[config.mk]
export PLATFORM = asap7
export DESIGN_NAME = clkdiv_prog
export DESIGN_NICKNAME = d
export VERILOG_FILES = /design/src/rtl/clkdiv_prog.sv
export SDC_FILE = /design/constraint.sdc
export NUM_CORES = 1
export LEC_CHECK = 0
export BUFFER_PORTS_ARGS = -buffer_cell BUFx2_ASAP7_75t_R
export CORE_UTILIZATION = 62
export CORNER = TC
export DETAILED_ROUTE_END_ITERATION = 16
export PLACE_DENSITY = 0.83
export SLEW_MARGIN = 5
export SYNTH_ARGS = -nofsm -noshare
export SYNTH_HDL_FRONTEND = slang
export SYNTH_SLANG_ARGS = --single-unit
[constraint.sdc]
# times in ps, capacitances in fF
create_clock -name clock_in -period 880 [get_ports clock_in]
set_input_delay 264 -clock clock_in [delete_from_list [all_inputs] [get_ports clock_in]]
set_output_delay 264 -clock clock_in [all_outputs]
set_load 1 [all_outputs]
[src/rtl/clkdiv_prog.sv]
// Runtime-programmable clock divider: 50%-duty clock_out plus a tick on each rising edge.
// Optional macro CLKDIV_PERIOD_CNT_EN adds a saturating period_cnt output.
module clkdiv_prog #(
    parameter int          WIDTH      = 23,
    parameter int unsigned DEFAULT_TC = 4999999
) (
    input  logic             clock_in,
    input  logic             reset,
    input  logic             enable,
    input  logic [WIDTH-1:0] tc_in,
    input  logic             tc_load,
    output logic             tc_busy,
    output logic             tc_ack,
    output logic [WIDTH-1:0] tc_cur,
`ifdef CLKDIV_PERIOD_CNT_EN
    output logic [15:0]      period_cnt,
`endif
    output logic             clock_out,
    output logic             tick
);

    logic [WIDTH-1:0] cnt_q, cnt_d;
    logic [WIDTH-1:0] tc_cur_q, tc_cur_d;
    logic [WIDTH-1:0] pend_q, pend_d;
    logic             clk_q, clk_d;
    logic             tick_q, tick_d;
    logic             busy_q, busy_d;
    logic             ack_q, ack_d;
    logic             at_tc;
    logic             boundary;
    logic             apply;

    assign at_tc    = (cnt_q == tc_cur_q);
    // A period ends on the wrap that drives clock_out from 1 back to 0.
    assign boundary = enable && at_tc && clk_q;
    assign apply    = busy_q && (boundary || !enable);

    always_comb begin
        cnt_d    = cnt_q;
        clk_d    = clk_q;
        tick_d   = 1'b0;
        tc_cur_d = tc_cur_q;
        pend_d   = pend_q;
        busy_d   = busy_q;
        ack_d    = 1'b0;

        if (!enable) begin
            cnt_d = '0;
            clk_d = 1'b0;
        end else if (at_tc) begin
            cnt_d  = '0;
            clk_d  = ~clk_q;
            tick_d = ~clk_q;
        end else begin
            cnt_d = cnt_q + WIDTH'(1);
        end

        if (apply) begin
            tc_cur_d = pend_q;
            busy_d   = 1'b0;
            ack_d    = 1'b1;
        end

        // A load in the apply cycle becomes the next pending value.
        if (tc_load) begin
            pend_d = tc_in;
            busy_d = 1'b1;
        end
    end

    always_ff @(posedge clock_in) begin
        if (reset) begin
            cnt_q    <= '0;
            clk_q    <= 1'b0;
            tick_q   <= 1'b0;
            tc_cur_q <= WIDTH'(DEFAULT_TC);
            pend_q   <= '0;
            busy_q   <= 1'b0;
            ack_q    <= 1'b0;
        end else begin
            cnt_q    <= cnt_d;
            clk_q    <= clk_d;
            tick_q   <= tick_d;
            tc_cur_q <= tc_cur_d;
            pend_q   <= pend_d;
            busy_q   <= busy_d;
            ack_q    <= ack_d;
        end
    end

`ifdef CLKDIV_PERIOD_CNT_EN
    logic [15:0] period_cnt_q, period_cnt_d;

    always_comb begin
        period_cnt_d = period_cnt_q;
        if (!enable) begin
            period_cnt_d = '0;
        end else if (boundary && (period_cnt_q != 16'hFFFF)) begin
            period_cnt_d = period_cnt_q + 16'd1;
        end
    end

    always_ff @(posedge clock_in) begin
        if (reset) begin
            period_cnt_q <= '0;
        end else begin
            period_cnt_q <= period_cnt_d;
        end
    end

    assign period_cnt = period_cnt_q;
`endif

    assign clock_out = clk_q;
    assign tick      = tick_q;
    assign tc_cur    = tc_cur_q;
    assign tc_busy   = busy_q;
    assign tc_ack    = ack_q;

endmodule

==> summary.txt, run 1 <==
Placed design
  • Post-DP Area: 52.5 sq um
  • I/O Buffers: 53
  • RePlAce Congestion: 0.552
  • Detailed placer's ending HPWL: roughly 570 um
  • Post-Place Cells: 480

Setup path
  • Crit end category: flop
  • Crit-path slowest cell: AND3x1
  • Crit Reg-Reg Startpoint: cnt_q[2]
  • CP Class: input pin to flop
  • Critical Path Fanout Max: 37
  • Critical Path Stages: 4
  • R2R depth: 6
  • CP cell instances: BUFx2 > INVx1 > AND3x1 > AND3x2
  • Worst R2R Setup Slack: 472 ps
  • Worst Path Buf+Inv: 2
  • CP top delay family: simple AND/OR/NAND/NOR gates
  • Critical Path RT: 929 ps
  • Crit path largest cell delay: approximately 110 ps
  • CP Launch Type: input pin
  • CP arrival: 575 ps
  • Reg2reg end: cnt_q[21]

CTS
  • CTS sink count: 73
  • CTS Hold Buffers Added: 0
  • Post-CTS Setup Bufs: 0
  • CTS max path bufs: 2
  • H-tree levels: 3
  • Number of CTS-inserted buffers: 9
  • CTS tree: built
  • Insertion delay to the later sink of the worst-skew pair: 66 ps
  • CTS Root Cell: BUFx2
  • Reg clk slew, reported paths: approximately 40 ps
  • Post-CTS resize count: 0

Detailed routing
  • Post-DR wirelength/cell: around 1.5 um
  • M3 routed WL: 341 um
  • Via/cell ratio: 6.29
  • Final WL: 761 um
  • DR iter-0 viols: 109
  • DR pass1 iterations: 4
  • WL M2: about 320 um
  • Antenna Nets Post-Route: 0
  • M4 routed WL: about 65 um
  • # DRC: 0
  • Via Count: 3119

Hold path
  • Worst Min Path Start: clock_out
  • Worst hold path depth: 1
  • Hold Crit Class: flop to flop
  • Hold Path Sink: tick

Logic synthesis
  • Mapped Cells: 379
  • Mapped Nets: 406
  • Cell taking the most area after synthesis: DFFHQNx1
  • Async SR Flop Fraction: 0%
  • Post-synthesis cell type count: 22
  • Top post-synthesis cells by count: INVx1 (76), DFFHQNx1 (73), NAND2x1 (65), OA211x2 (34), OR2x2 (22)
  • Synth warn: 1
  • Most frequent cell after synthesis: INVx1
  • Top FF cell, synth: DFFHQNx1
  • Synth Register Bits: 73
  • Mapped Area: 47.9 sq um
  • Part of the Yosys area used for sequential elements: 44.4%
  • Synth top area cells: DFFHQNx1 (44%), NAND2x1 (12%), OA211x2 (8.3%), INVx1 (6.9%), XOR2x2 (6.0%)
  • Syn Area/Cell: 0.126 sq um
  • Post-synth top area share: between 40% and 50%

Layout
  • Cell area after layout: 54.8 sq um
  • Area growth, synth to finish: 14.5%
  • ANT cells: 0
  • Layout cell share with drive strength beyond 1: 36.3%
  • Final std cells w/o fill: between 400 and 500
  • Filler cell count: 386
  • Post-layout nets: 454

Outcome
  • Status: finished, final reports clean

Global route
  • Total GRT Usage: 8.55%
  • Global route total overflow: 0
  • Vias in the first global route: 2946
  • Largest net degree at the start of global routing: 48
  • First-pass GRT wire length: about 1.3 mm

Power and ir drop
  • Switching Share: between 20% and 30%
  • P_sw: 0.0522 mW
  • Pwr Total: 0.206 mW
  • Int Pwr: 0.154 mW
  • Worst VDD drop: around 0.0017 V
  • Reg power frac: 50.8%
  • Pwr dens: 3760 nW/um^2
  • Logic pwr share: 10.7%
  • P_leak: 48.7 nW
  • Clock Power Share: 38.5%

Timing
  • Setup Viol. Count Final: 0
  • Final Max Tran Viols: 0
  • Max_slew headroom: between 30% and 40%
  • Final TNS setup: 0 ps
  • Final hold violation count: 0
  • Final setup skew: 6.86 ps
  • Worst Tran Pin Value: 202 ps
  • Minimum clock period: 527 ps
  • Unrepaired setup endpoints after global routing: false
  • Crit share post-route: 59.8%
  • Fmax: 1900 MHz

Floorplanning
  • Die area: 116 sq um
  • # rows: 32
  • Initial cell density of the core: 63.4%
  • Die X: 10.8 um
  • Io pins: 54
  • Core Area: 75.6 sq um
  • Die Height: 10.8 um

Run
  • Max-cap violations: 0
[final cells by class]
| type | instances | area [sq um] | area share [%] |
|---|---|---|---|
| multi-input cells | 214 | 22.1 | 40.3 |
| inverters | 76 | 3.32 | 6.06 |
| repair buffers | 53 | 3.86 | 7.05 |
| well taps | 64 | 1.87 | 3.40 |
| clock buffers | 12 | 1.74 | 3.16 |
| clock inverters | 4 | 0.627 | 1.14 |
| flip-flops and latches | 73 | 21.3 | 38.8 |
[worst register-to-register path, stage by stage, from the launching register on]
cell and delay, ps:
DFFHQNx1 74, OR5x1 67, OR5x1 69, OR4x1 58, OR5x1 66, XOR2x2 41, AND2x2 19
[routing by layer]
metal	vias to the layer above	share of wire (%)	GRT usage (%)
M7	-	0	0
M6	0	0	0
M5	0	4.7	3.59
M4	35	8.5	2.89
M3	162	45	15.5
M2	1628	42	20.2
M1	1294	-	-
[cell usage in the layout, fill, tap and decap left out, types with 2 or more instances in the layout]
master	count
BUFx24	2
BUFx2	62
XNOR2x2	7
DFFHQNx1	73
XOR2x2	18
AND3x1	20
OA211x2	34
OAI21x1	3
OR4x1	5
NAND2x1	65
OR3x1	11
INVx1	76
AND2x2	4
OR2x2	22
OR5x1	5
AO21x1	13
INVx6	2
[through the flow]
step | worst slack, ps | utilization [%] | hold slack, ps
after floorplan | 440 | - | 59.6
after global placement | 293 | 69.4 | 63.4
after detailed placement | 289 | 69.4 | 64.9
final | 353 | 72.5 | 59.1
after global routing | 346 | 72.5 | 63.5
after CTS | 360 | 72.5 | 60.0
[worst max path at each step]
stage | startpoint | endpoint | slack (ps)
finish | reset | cnt_q[22] | 353
global route | reset | cnt_q[22] | 346
CTS | reset | cnt_q[22] | 360
detailed placement | reset | cnt_q[22] | 289
global placement | reset | cnt_q[22] | 293
floorplan | enable | tc_cur[13] | 440
[sequential cells by signal, indices dropped and copies added (netlist names)]
signal,flops
tc_busy,1
pend_q,23
cnt_q,23
tick,1
tc_cur,23
clock_out,1
tc_ack,1
[cells by family (layout without fill, tap and decap cells)]
family	count (synthesis)	in the layout	share of synthesized area [%]
compound gates	54	54	12.6
xor+xnor	25	25	8.37
flops	73	73	44.4
simple gates	135	135	25.2
buf+inv	92	145	9.38
[power groups by stage]
| stage | Sequential (mW) | Combinational, mW | Clock, mW |
|---|---|---|---|
| finish | 0.105 | 0.0221 | 0.0794 |
| global route | 0.105 | 0.0233 | 0.0824 |
| CTS | 0.105 | 0.0222 | 0.0796 |
| detailed placement | 0.109 | 0.0221 | 0 |
| global placement | 0.109 | 0.0218 | 0 |
| floorplan | 0.109 | 0.0172 | 0 |
Power figures use the tool's default switching activity.
==> inputs of run 2 (changes only) <==
- CORE_UTILIZATION: 62 -> 57
- PLACE_DENSITY: 0.83 -> 0.77
- clock period: 880 -> 486 ps (I/O delays scaled with it)
==> run 2 against run 1 <==
  * Worst setup slack worse by 270 ps
  * Highest routed layer unchanged
  * Largest cell class unchanged
  * Largest power group unchanged
  * Cell count is 0.60% higher
  * Clock power is 40% higher
  * Clock-buffer cell count is 2 lower
  * Cell area is 0.72% lower
==> summary.txt, run 2 (synthesis results as in run 1) <==
Outcome
  • Status: finished, final reports clean

Global route
  • Largest net degree at the start of global routing: 48 (unchanged)
  • Vias in the first global route: 2895 (-1.7%)
  • Total GRT Usage: 7.89% (-0.67 points)
  • First-pass GRT wire length: 1.26 mm (-0.87%)
  • Global route total overflow: 0 (unchanged)

Layout
  • Cell area after layout: 54.4 sq um (-0.72%)
  • Reg area: 21.3 sq um (unchanged)
  • Post-layout nets: 456 (+0.44%)
  • Layout cell share with drive strength beyond 1: 36.5% (+0.15 points)
  • Multi-input logic area: 22.1 sq um (unchanged)
  • Most frequent cells in the layout: INVx1 (76), DFFHQNx1 (73), NAND2x1 (65)
  • Filler cell count: 437 (+13%)
  • ANT cells: 0 (unchanged)
  • Leading cell type in the layout, fill and taps excluded: INVx1
  • Area growth, synth to finish: 13.6%

Detailed routing
  • Final WL: 759 um (-0.26%)
  • Via/cell ratio: 6.13 (-2.5%)
  • Post-DR wirelength/cell: 1.52 um (-0.86%)
  • # DRC: 0 (unchanged)
  • WL M2: 332 um (+4.1%)
  • M4 routed WL: 65 um (unchanged)
  • Via Count: 3060 (-1.9%)
  • M3 routed WL: 326 um (-4.4%)
  • DR iter-0 viols: 125 (+15%)
  • DR pass1 iterations: 4 (unchanged)
  • Antenna Nets Post-Route: 0 (unchanged)

Timing
  • Final TNS setup: 0 ps (unchanged)
  • Fmax: roughly 2500 MHz
  • Smallest hold slack: 64.9 ps (+5.78 ps)
  • Worst Tran Pin Value: 186 ps (-15.7 ps)
  • Final hold violation count: 0 (unchanged)
  • Unrepaired setup endpoints after global routing: false
  • Setup Viol. Count Final: 0 (unchanged)
  • Final Max Tran Viols: 0 (unchanged)
  • Crit share post-route: between 80% and 90%
  • Minimum clock period: 400 ps
  • PnR worst setup slack: 85.8 ps (-268 ps)
  • Max_slew headroom: 41.8% (+4.9 points)
  • Final setup skew: 6.35 ps (-0.509 ps)

CTS
  • CTS Hold Buffers Added: 0 (unchanged)
  • CTS sink count: 73 (unchanged)
  • Insertion delay to the later sink of the worst-skew pair: 65 ps (about the same)
  • CTS Root Cell: BUFx2
  • Number of CTS-inserted buffers: 9 (unchanged)
  • CTS max path bufs: 2 (unchanged)
  • CTS tree: built
  • Reg clk slew, reported paths: 39 ps (about the same)
  • Post-CTS Setup Bufs: 0 (unchanged)
  • Post-CTS resize count: 0 (unchanged)
  • H-tree levels: 3 (unchanged)

Floorplanning
  • Die X: 11.2 um (+3.5%)
  • Initial cell density of the core: 58.9% (-4.5 points)
  • # rows: 33 (+3.1%)
  • Die Height: 11.2 um (+3.5%)
  • Core Area: 81.3 sq um (+7.6%)
  • Io pins: 54 (unchanged)
  • Die area: 125 sq um (+7.1%)

Setup path
  • CP arrival: 452 ps (-123 ps)
  • Crit path top cell by count: OR5x1
  • CP cell instances: OR5x1 > OR5x1 > OR4x1 > OR5x1 > XOR2x2 > AND2x2
  • Crit-path slowest cell: DFFHQNx1
  • Critical Path RT: 538 ps (-391 ps)
  • Worst Path Buf+Inv: 0 (-2)
  • CP Launch Type: flop
  • Crit path largest cell delay: 78 ps (-35 ps)
  • CP top delay family: simple AND/OR/NAND/NOR gates
  • CP Class: flop to flop
  • Critical Path Fanout Max: 6 (-84%)
  • Crit end category: flop

Power and ir drop
  • P_leak: 47.9 nW (-1.6%)
  • Worst VDD drop: 0.00219 V (+31%)
  • Pwr dens: 6260 nW/um^2 (+66%)

Placed design
  • Detailed placer's ending HPWL: 566 um (-0.44%)
  • RePlAce Congestion: 0.573 (+3.7%)
  • I/O Buffers: 53 (unchanged)
  • Post-DP Area: 52.7 sq um (+0.44%)
  • Setup WS pre-CTS: 94.3 ps (-195 ps)

Run
  • Max-cap violations: 0 (unchanged)

Hold path
  • Hold Crit Class: flop to flop
run 2: cell types whose count changed in the layout (fill, tap and decap cells not counted), sizes merged:
| cell | previous run | this run |
|---|---|---|
| INV | 79 | 80 |
run 2: per-stage QoR:
stage	cells	utilization, %	power (mW)
after detailed placement	484	64.8	0.238
after floorplan	379	-	0.228
after global routing	499	66.9	0.350
after global placement	484	64.8	0.238
final	499	66.9	0.341
after CTS	499	66.9	0.341
run 2: final cells by class:
class	instances	share of cell area [%]
multi-input cells	214	40.6
flip-flops and latches	73	39.1
repair buffers	55	7.42
inverters	76	6.11
well taps	66	3.54
clock buffers	10	2.01
clock inverters	5	1.18
run 2: final timing paths:
check        startpoint         to  slack (ps)  cells past startpoint
max            cnt_q[0]  cnt_q[21]          86                      6
min           clock_out       tick          65                      1
max reg2reg    cnt_q[0]  cnt_q[21]          86                      6
min reg2reg   clock_out       tick          65                      1
run 2: power by group:
part / internal [mW] / leakage, nW / total, mW / switching, mW
Combinational: 0.0217 / 29.8 / 0.0401 / 0.0183
Sequential: 0.184 / 16.2 / 0.190 / 0.00537
Clock: 0.0444 / 1.83 / 0.111 / 0.0665
run 2: layer usage:
metal,global-route usage (%),vias to the layer above,share of wire [%]
M1,-,1297,-
M5,3.44,0,4.5
M2,18.7,1563,44
M4,3.15,41,8.6
M6,0,0,0
M7,0,-,0
M3,13.7,159,43
run 2: worst register-to-register path, stage by stage, from the launching register on:
cell and delay [ps]:
DFFHQNx1 78, OR5x1 62, OR5x1 66, OR4x1 57, OR5x1 65, XOR2x2 40
AND2x2 19
==> inputs of run 3 (changes only) <==
- clock period: 486 -> 382 ps (I/O delays scaled with it)
==> run 3 against run 2 <==
  * Clock-buffer cell count grew 3
  * Non-clock buffer count grew 8
  * Hold slack lost 3.6 ps
  * Sequential cell count is the same
  * Worst setup slack lost 61 ps
  * Critical path depth is the same
  * Sequential power grew 27%
  * Fmax grew 12%
  * Power grew 39%
==> summary.txt, run 3 (synthesis results as in run 1) <==
Layout
  • ANT cells: 0 (unchanged)
  • Final std cells w/o fill: 508 (+1.8%)
  • Cell area after layout: 55.6 sq um (+2.2%)
  • Final core occ: 68.4% (+1.5 points)
  • Leading cell type in the layout, fill and taps excluded: INVx1
  • Filler cell count: 456 (+4.3%)
  • Post-layout nets: 464 (+1.8%)
  • Area growth, synth to finish: 16.1%
  • Layout cell share with drive strength beyond 1: 37.8% (+1.3 points)
  • Reg area: 21.3 sq um (unchanged)
  • Multi-input logic area: 22.1 sq um (unchanged)
  • Most frequent cells in the layout: INVx1 (76), DFFHQNx1 (73), NAND2x1 (65)

CTS
  • Number of CTS-inserted buffers: 9 (unchanged)
  • Insertion delay to the later sink of the worst-skew pair: 65 ps (about the same)
  • Reg clk slew, reported paths: 39 ps (about the same)
  • H-tree levels: 3 (unchanged)
  • CTS sink count: 73 (unchanged)
  • CTS max path bufs: 2 (unchanged)
  • Post-CTS Setup Bufs: 0 (unchanged)
  • CTS tree: built
  • Post-CTS resize count: 0 (unchanged)
  • CTS Root Cell: BUFx2
  • CTS Hold Buffers Added: 0 (unchanged)

Hold path
  • Hold Crit Class: flop to flop
  • Worst hold path depth: 1 (unchanged)
  • Hold Path Sink: tick
  • Worst Min Path Start: clock_out

Setup path
  • CP top delay family: simple AND/OR/NAND/NOR gates
  • Crit-path slowest cell: DFFHQNx1
  • Reg2reg end: cnt_q[21]
  • Crit path top cell by count: OR5x1
  • Worst R2R Setup Slack: 25 ps (-61 ps)
  • R2R depth: 6 (unchanged)
  • Crit path largest cell delay: 71 ps (-7 ps)
  • CP Class: flop to flop
  • CP Launch Type: flop
  • CP arrival: 410 ps (-42 ps)
  • Crit end category: flop
  • Crit Reg-Reg Startpoint: cnt_q[3]
  • Worst Path Buf+Inv: 0 (unchanged)
  • Critical Path RT: 435 ps (-103 ps)
  • CP cell instances: OR5x1 > OR5x1 > OR4x1 > OR5x1 > XOR2x2 > AND2x2
  • Critical Path Fanout Max: 4 (-2)

Timing
  • Fmax: 2800 MHz (+12%)
  • Crit share post-route: 93.5% (+11 points)
  • Final hold violation count: 0 (unchanged)
  • Minimum clock period: 357 ps (-43.2 ps)
  • Worst Tran Pin Value: 184 ps (-2.39 ps)
  • Setup Viol. Count Final: 0 (unchanged)
  • Final Max Tran Viols: 0 (unchanged)
  • Unrepaired setup endpoints after global routing: false
  • Final TNS setup: 0 ps (unchanged)
  • Max_slew headroom: 42.5% (+0.75 points)
  • Final setup skew: 7.15 ps (+0.796 ps)

Detailed routing
  • DR iter-0 viols: 151 (+21%)
  • Via/cell ratio: 6.13 (about the same)
  • Antenna Nets Post-Route: 0 (unchanged)
  • Final WL: 778 um (+2.5%)
  • Post-DR wirelength/cell: 1.53 um (+0.69%)
  • DR pass1 iterations: 4 (unchanged)
  • # DRC: 0 (unchanged)
  • Via Count: 3114 (+1.8%)

Floorplanning
  • Die Height: 11.2 um (unchanged)
  • Initial cell density of the core: 58.9% (unchanged)
  • Io pins: 54 (unchanged)
  • Die area: 125 sq um (unchanged)
  • Core Area: 81.3 sq um (unchanged)
  • Die X: 11.2 um (unchanged)
  • # rows: 33 (unchanged)

Placed design
  • RePlAce Congestion: 0.577 (+0.70%)
  • Post-DP Area: 53.5 sq um (+1.5%)
  • Post-Place Cells: 492 (+1.7%)
  • Detailed placer's ending HPWL: 581 um (+2.6%)
  • I/O Buffers: 53 (unchanged)

Global route
  • Total GRT Usage: 7.99% (+0.10 points)
  • First-pass GRT wire length: 1.27 mm (+1.2%)
  • Largest net degree at the start of global routing: 48 (unchanged)
  • Vias in the first global route: 2854 (-1.4%)
  • Global route total overflow: 0 (unchanged)

Power and ir drop
  • Switching Share: 24.7% (-1.8 points)
  • Worst VDD drop: 0.00280 V (+28%)
  • Logic pwr share: 11.0% (-0.8 points)
  • Int Pwr: 0.356 mW (+42%)
  • Reg power frac: 51.0% (-4.7 points)
  • Pwr Total: 0.473 mW (+39%)
  • P_sw: 0.117 mW (+29%)
  • Clock Power Share: 38.0% (+5.5 points)
  • P_leak: 50.6 nW (+5.7%)
  • Pwr dens: 8510 nW/um^2 (+36%)

Outcome
  • Status: finished, final reports clean

Run
  • Max-cap violations: 0 (unchanged)
run 3: worst max path at each step:
| stage | start | to | cells past startpoint | slack [ps] |
|---|---|---|---|---|
| after global placement | cnt_q[3] | cnt_q[21] | 6 | 35 |
| after global routing | cnt_q[3] | cnt_q[21] | 6 | 19 |
| after CTS | cnt_q[3] | cnt_q[21] | 6 | 27 |
| final | cnt_q[3] | cnt_q[21] | 6 | 25 |
| after detailed placement | cnt_q[3] | cnt_q[21] | 6 | 30 |
| after floorplan | cnt_q[0] | cnt_q[21] | 6 | 5 |
run 3: metal layers:
layer | wire, um | global-route usage (%) | part of all wire [%] | up-vias
M7 | 0 | 0 | 0 | -
M6 | 0 | 0 | 0 | 0
M1 | - | - | - | 1314
M4 | 74 | 2.47 | 9.5 | 35
M3 | 352 | 14.3 | 45 | 190
M2 | 318 | 18.9 | 41 | 1575
M5 | 33 | 3.67 | 4.2 | 0
run 3: layout make-up:
class	instances	area share, %
clock inverters	3	0.524
well taps	66	3.46
clock buffers	13	3.25
repair buffers	63	8.73
multi-input cells	214	39.8
flip-flops and latches	73	38.3
inverters	76	5.98
run 3: through the flow:
step | hold WS, ps | worst slack [ps]
detailed placement | 64.9 | 29.6
CTS | 60.8 | 26.6
global route | 61.1 | 19.3
finish | 61.3 | 25.0
global placement | 64.9 | 35.0
floorplan | 59.6 | 5.43
run 3: power groups by stage:
stage	sequential [mW]	combinational, mW	clock [mW]
6_report	0.241	0.0523	0.180
4_1_cts	0.241	0.0528	0.180
5_1_grt	0.242	0.0553	0.187
2_1_floorplan	0.251	0.0397	0
3_5_place_dp	0.251	0.0526	0
3_3_place_gp	0.251	0.0520	0
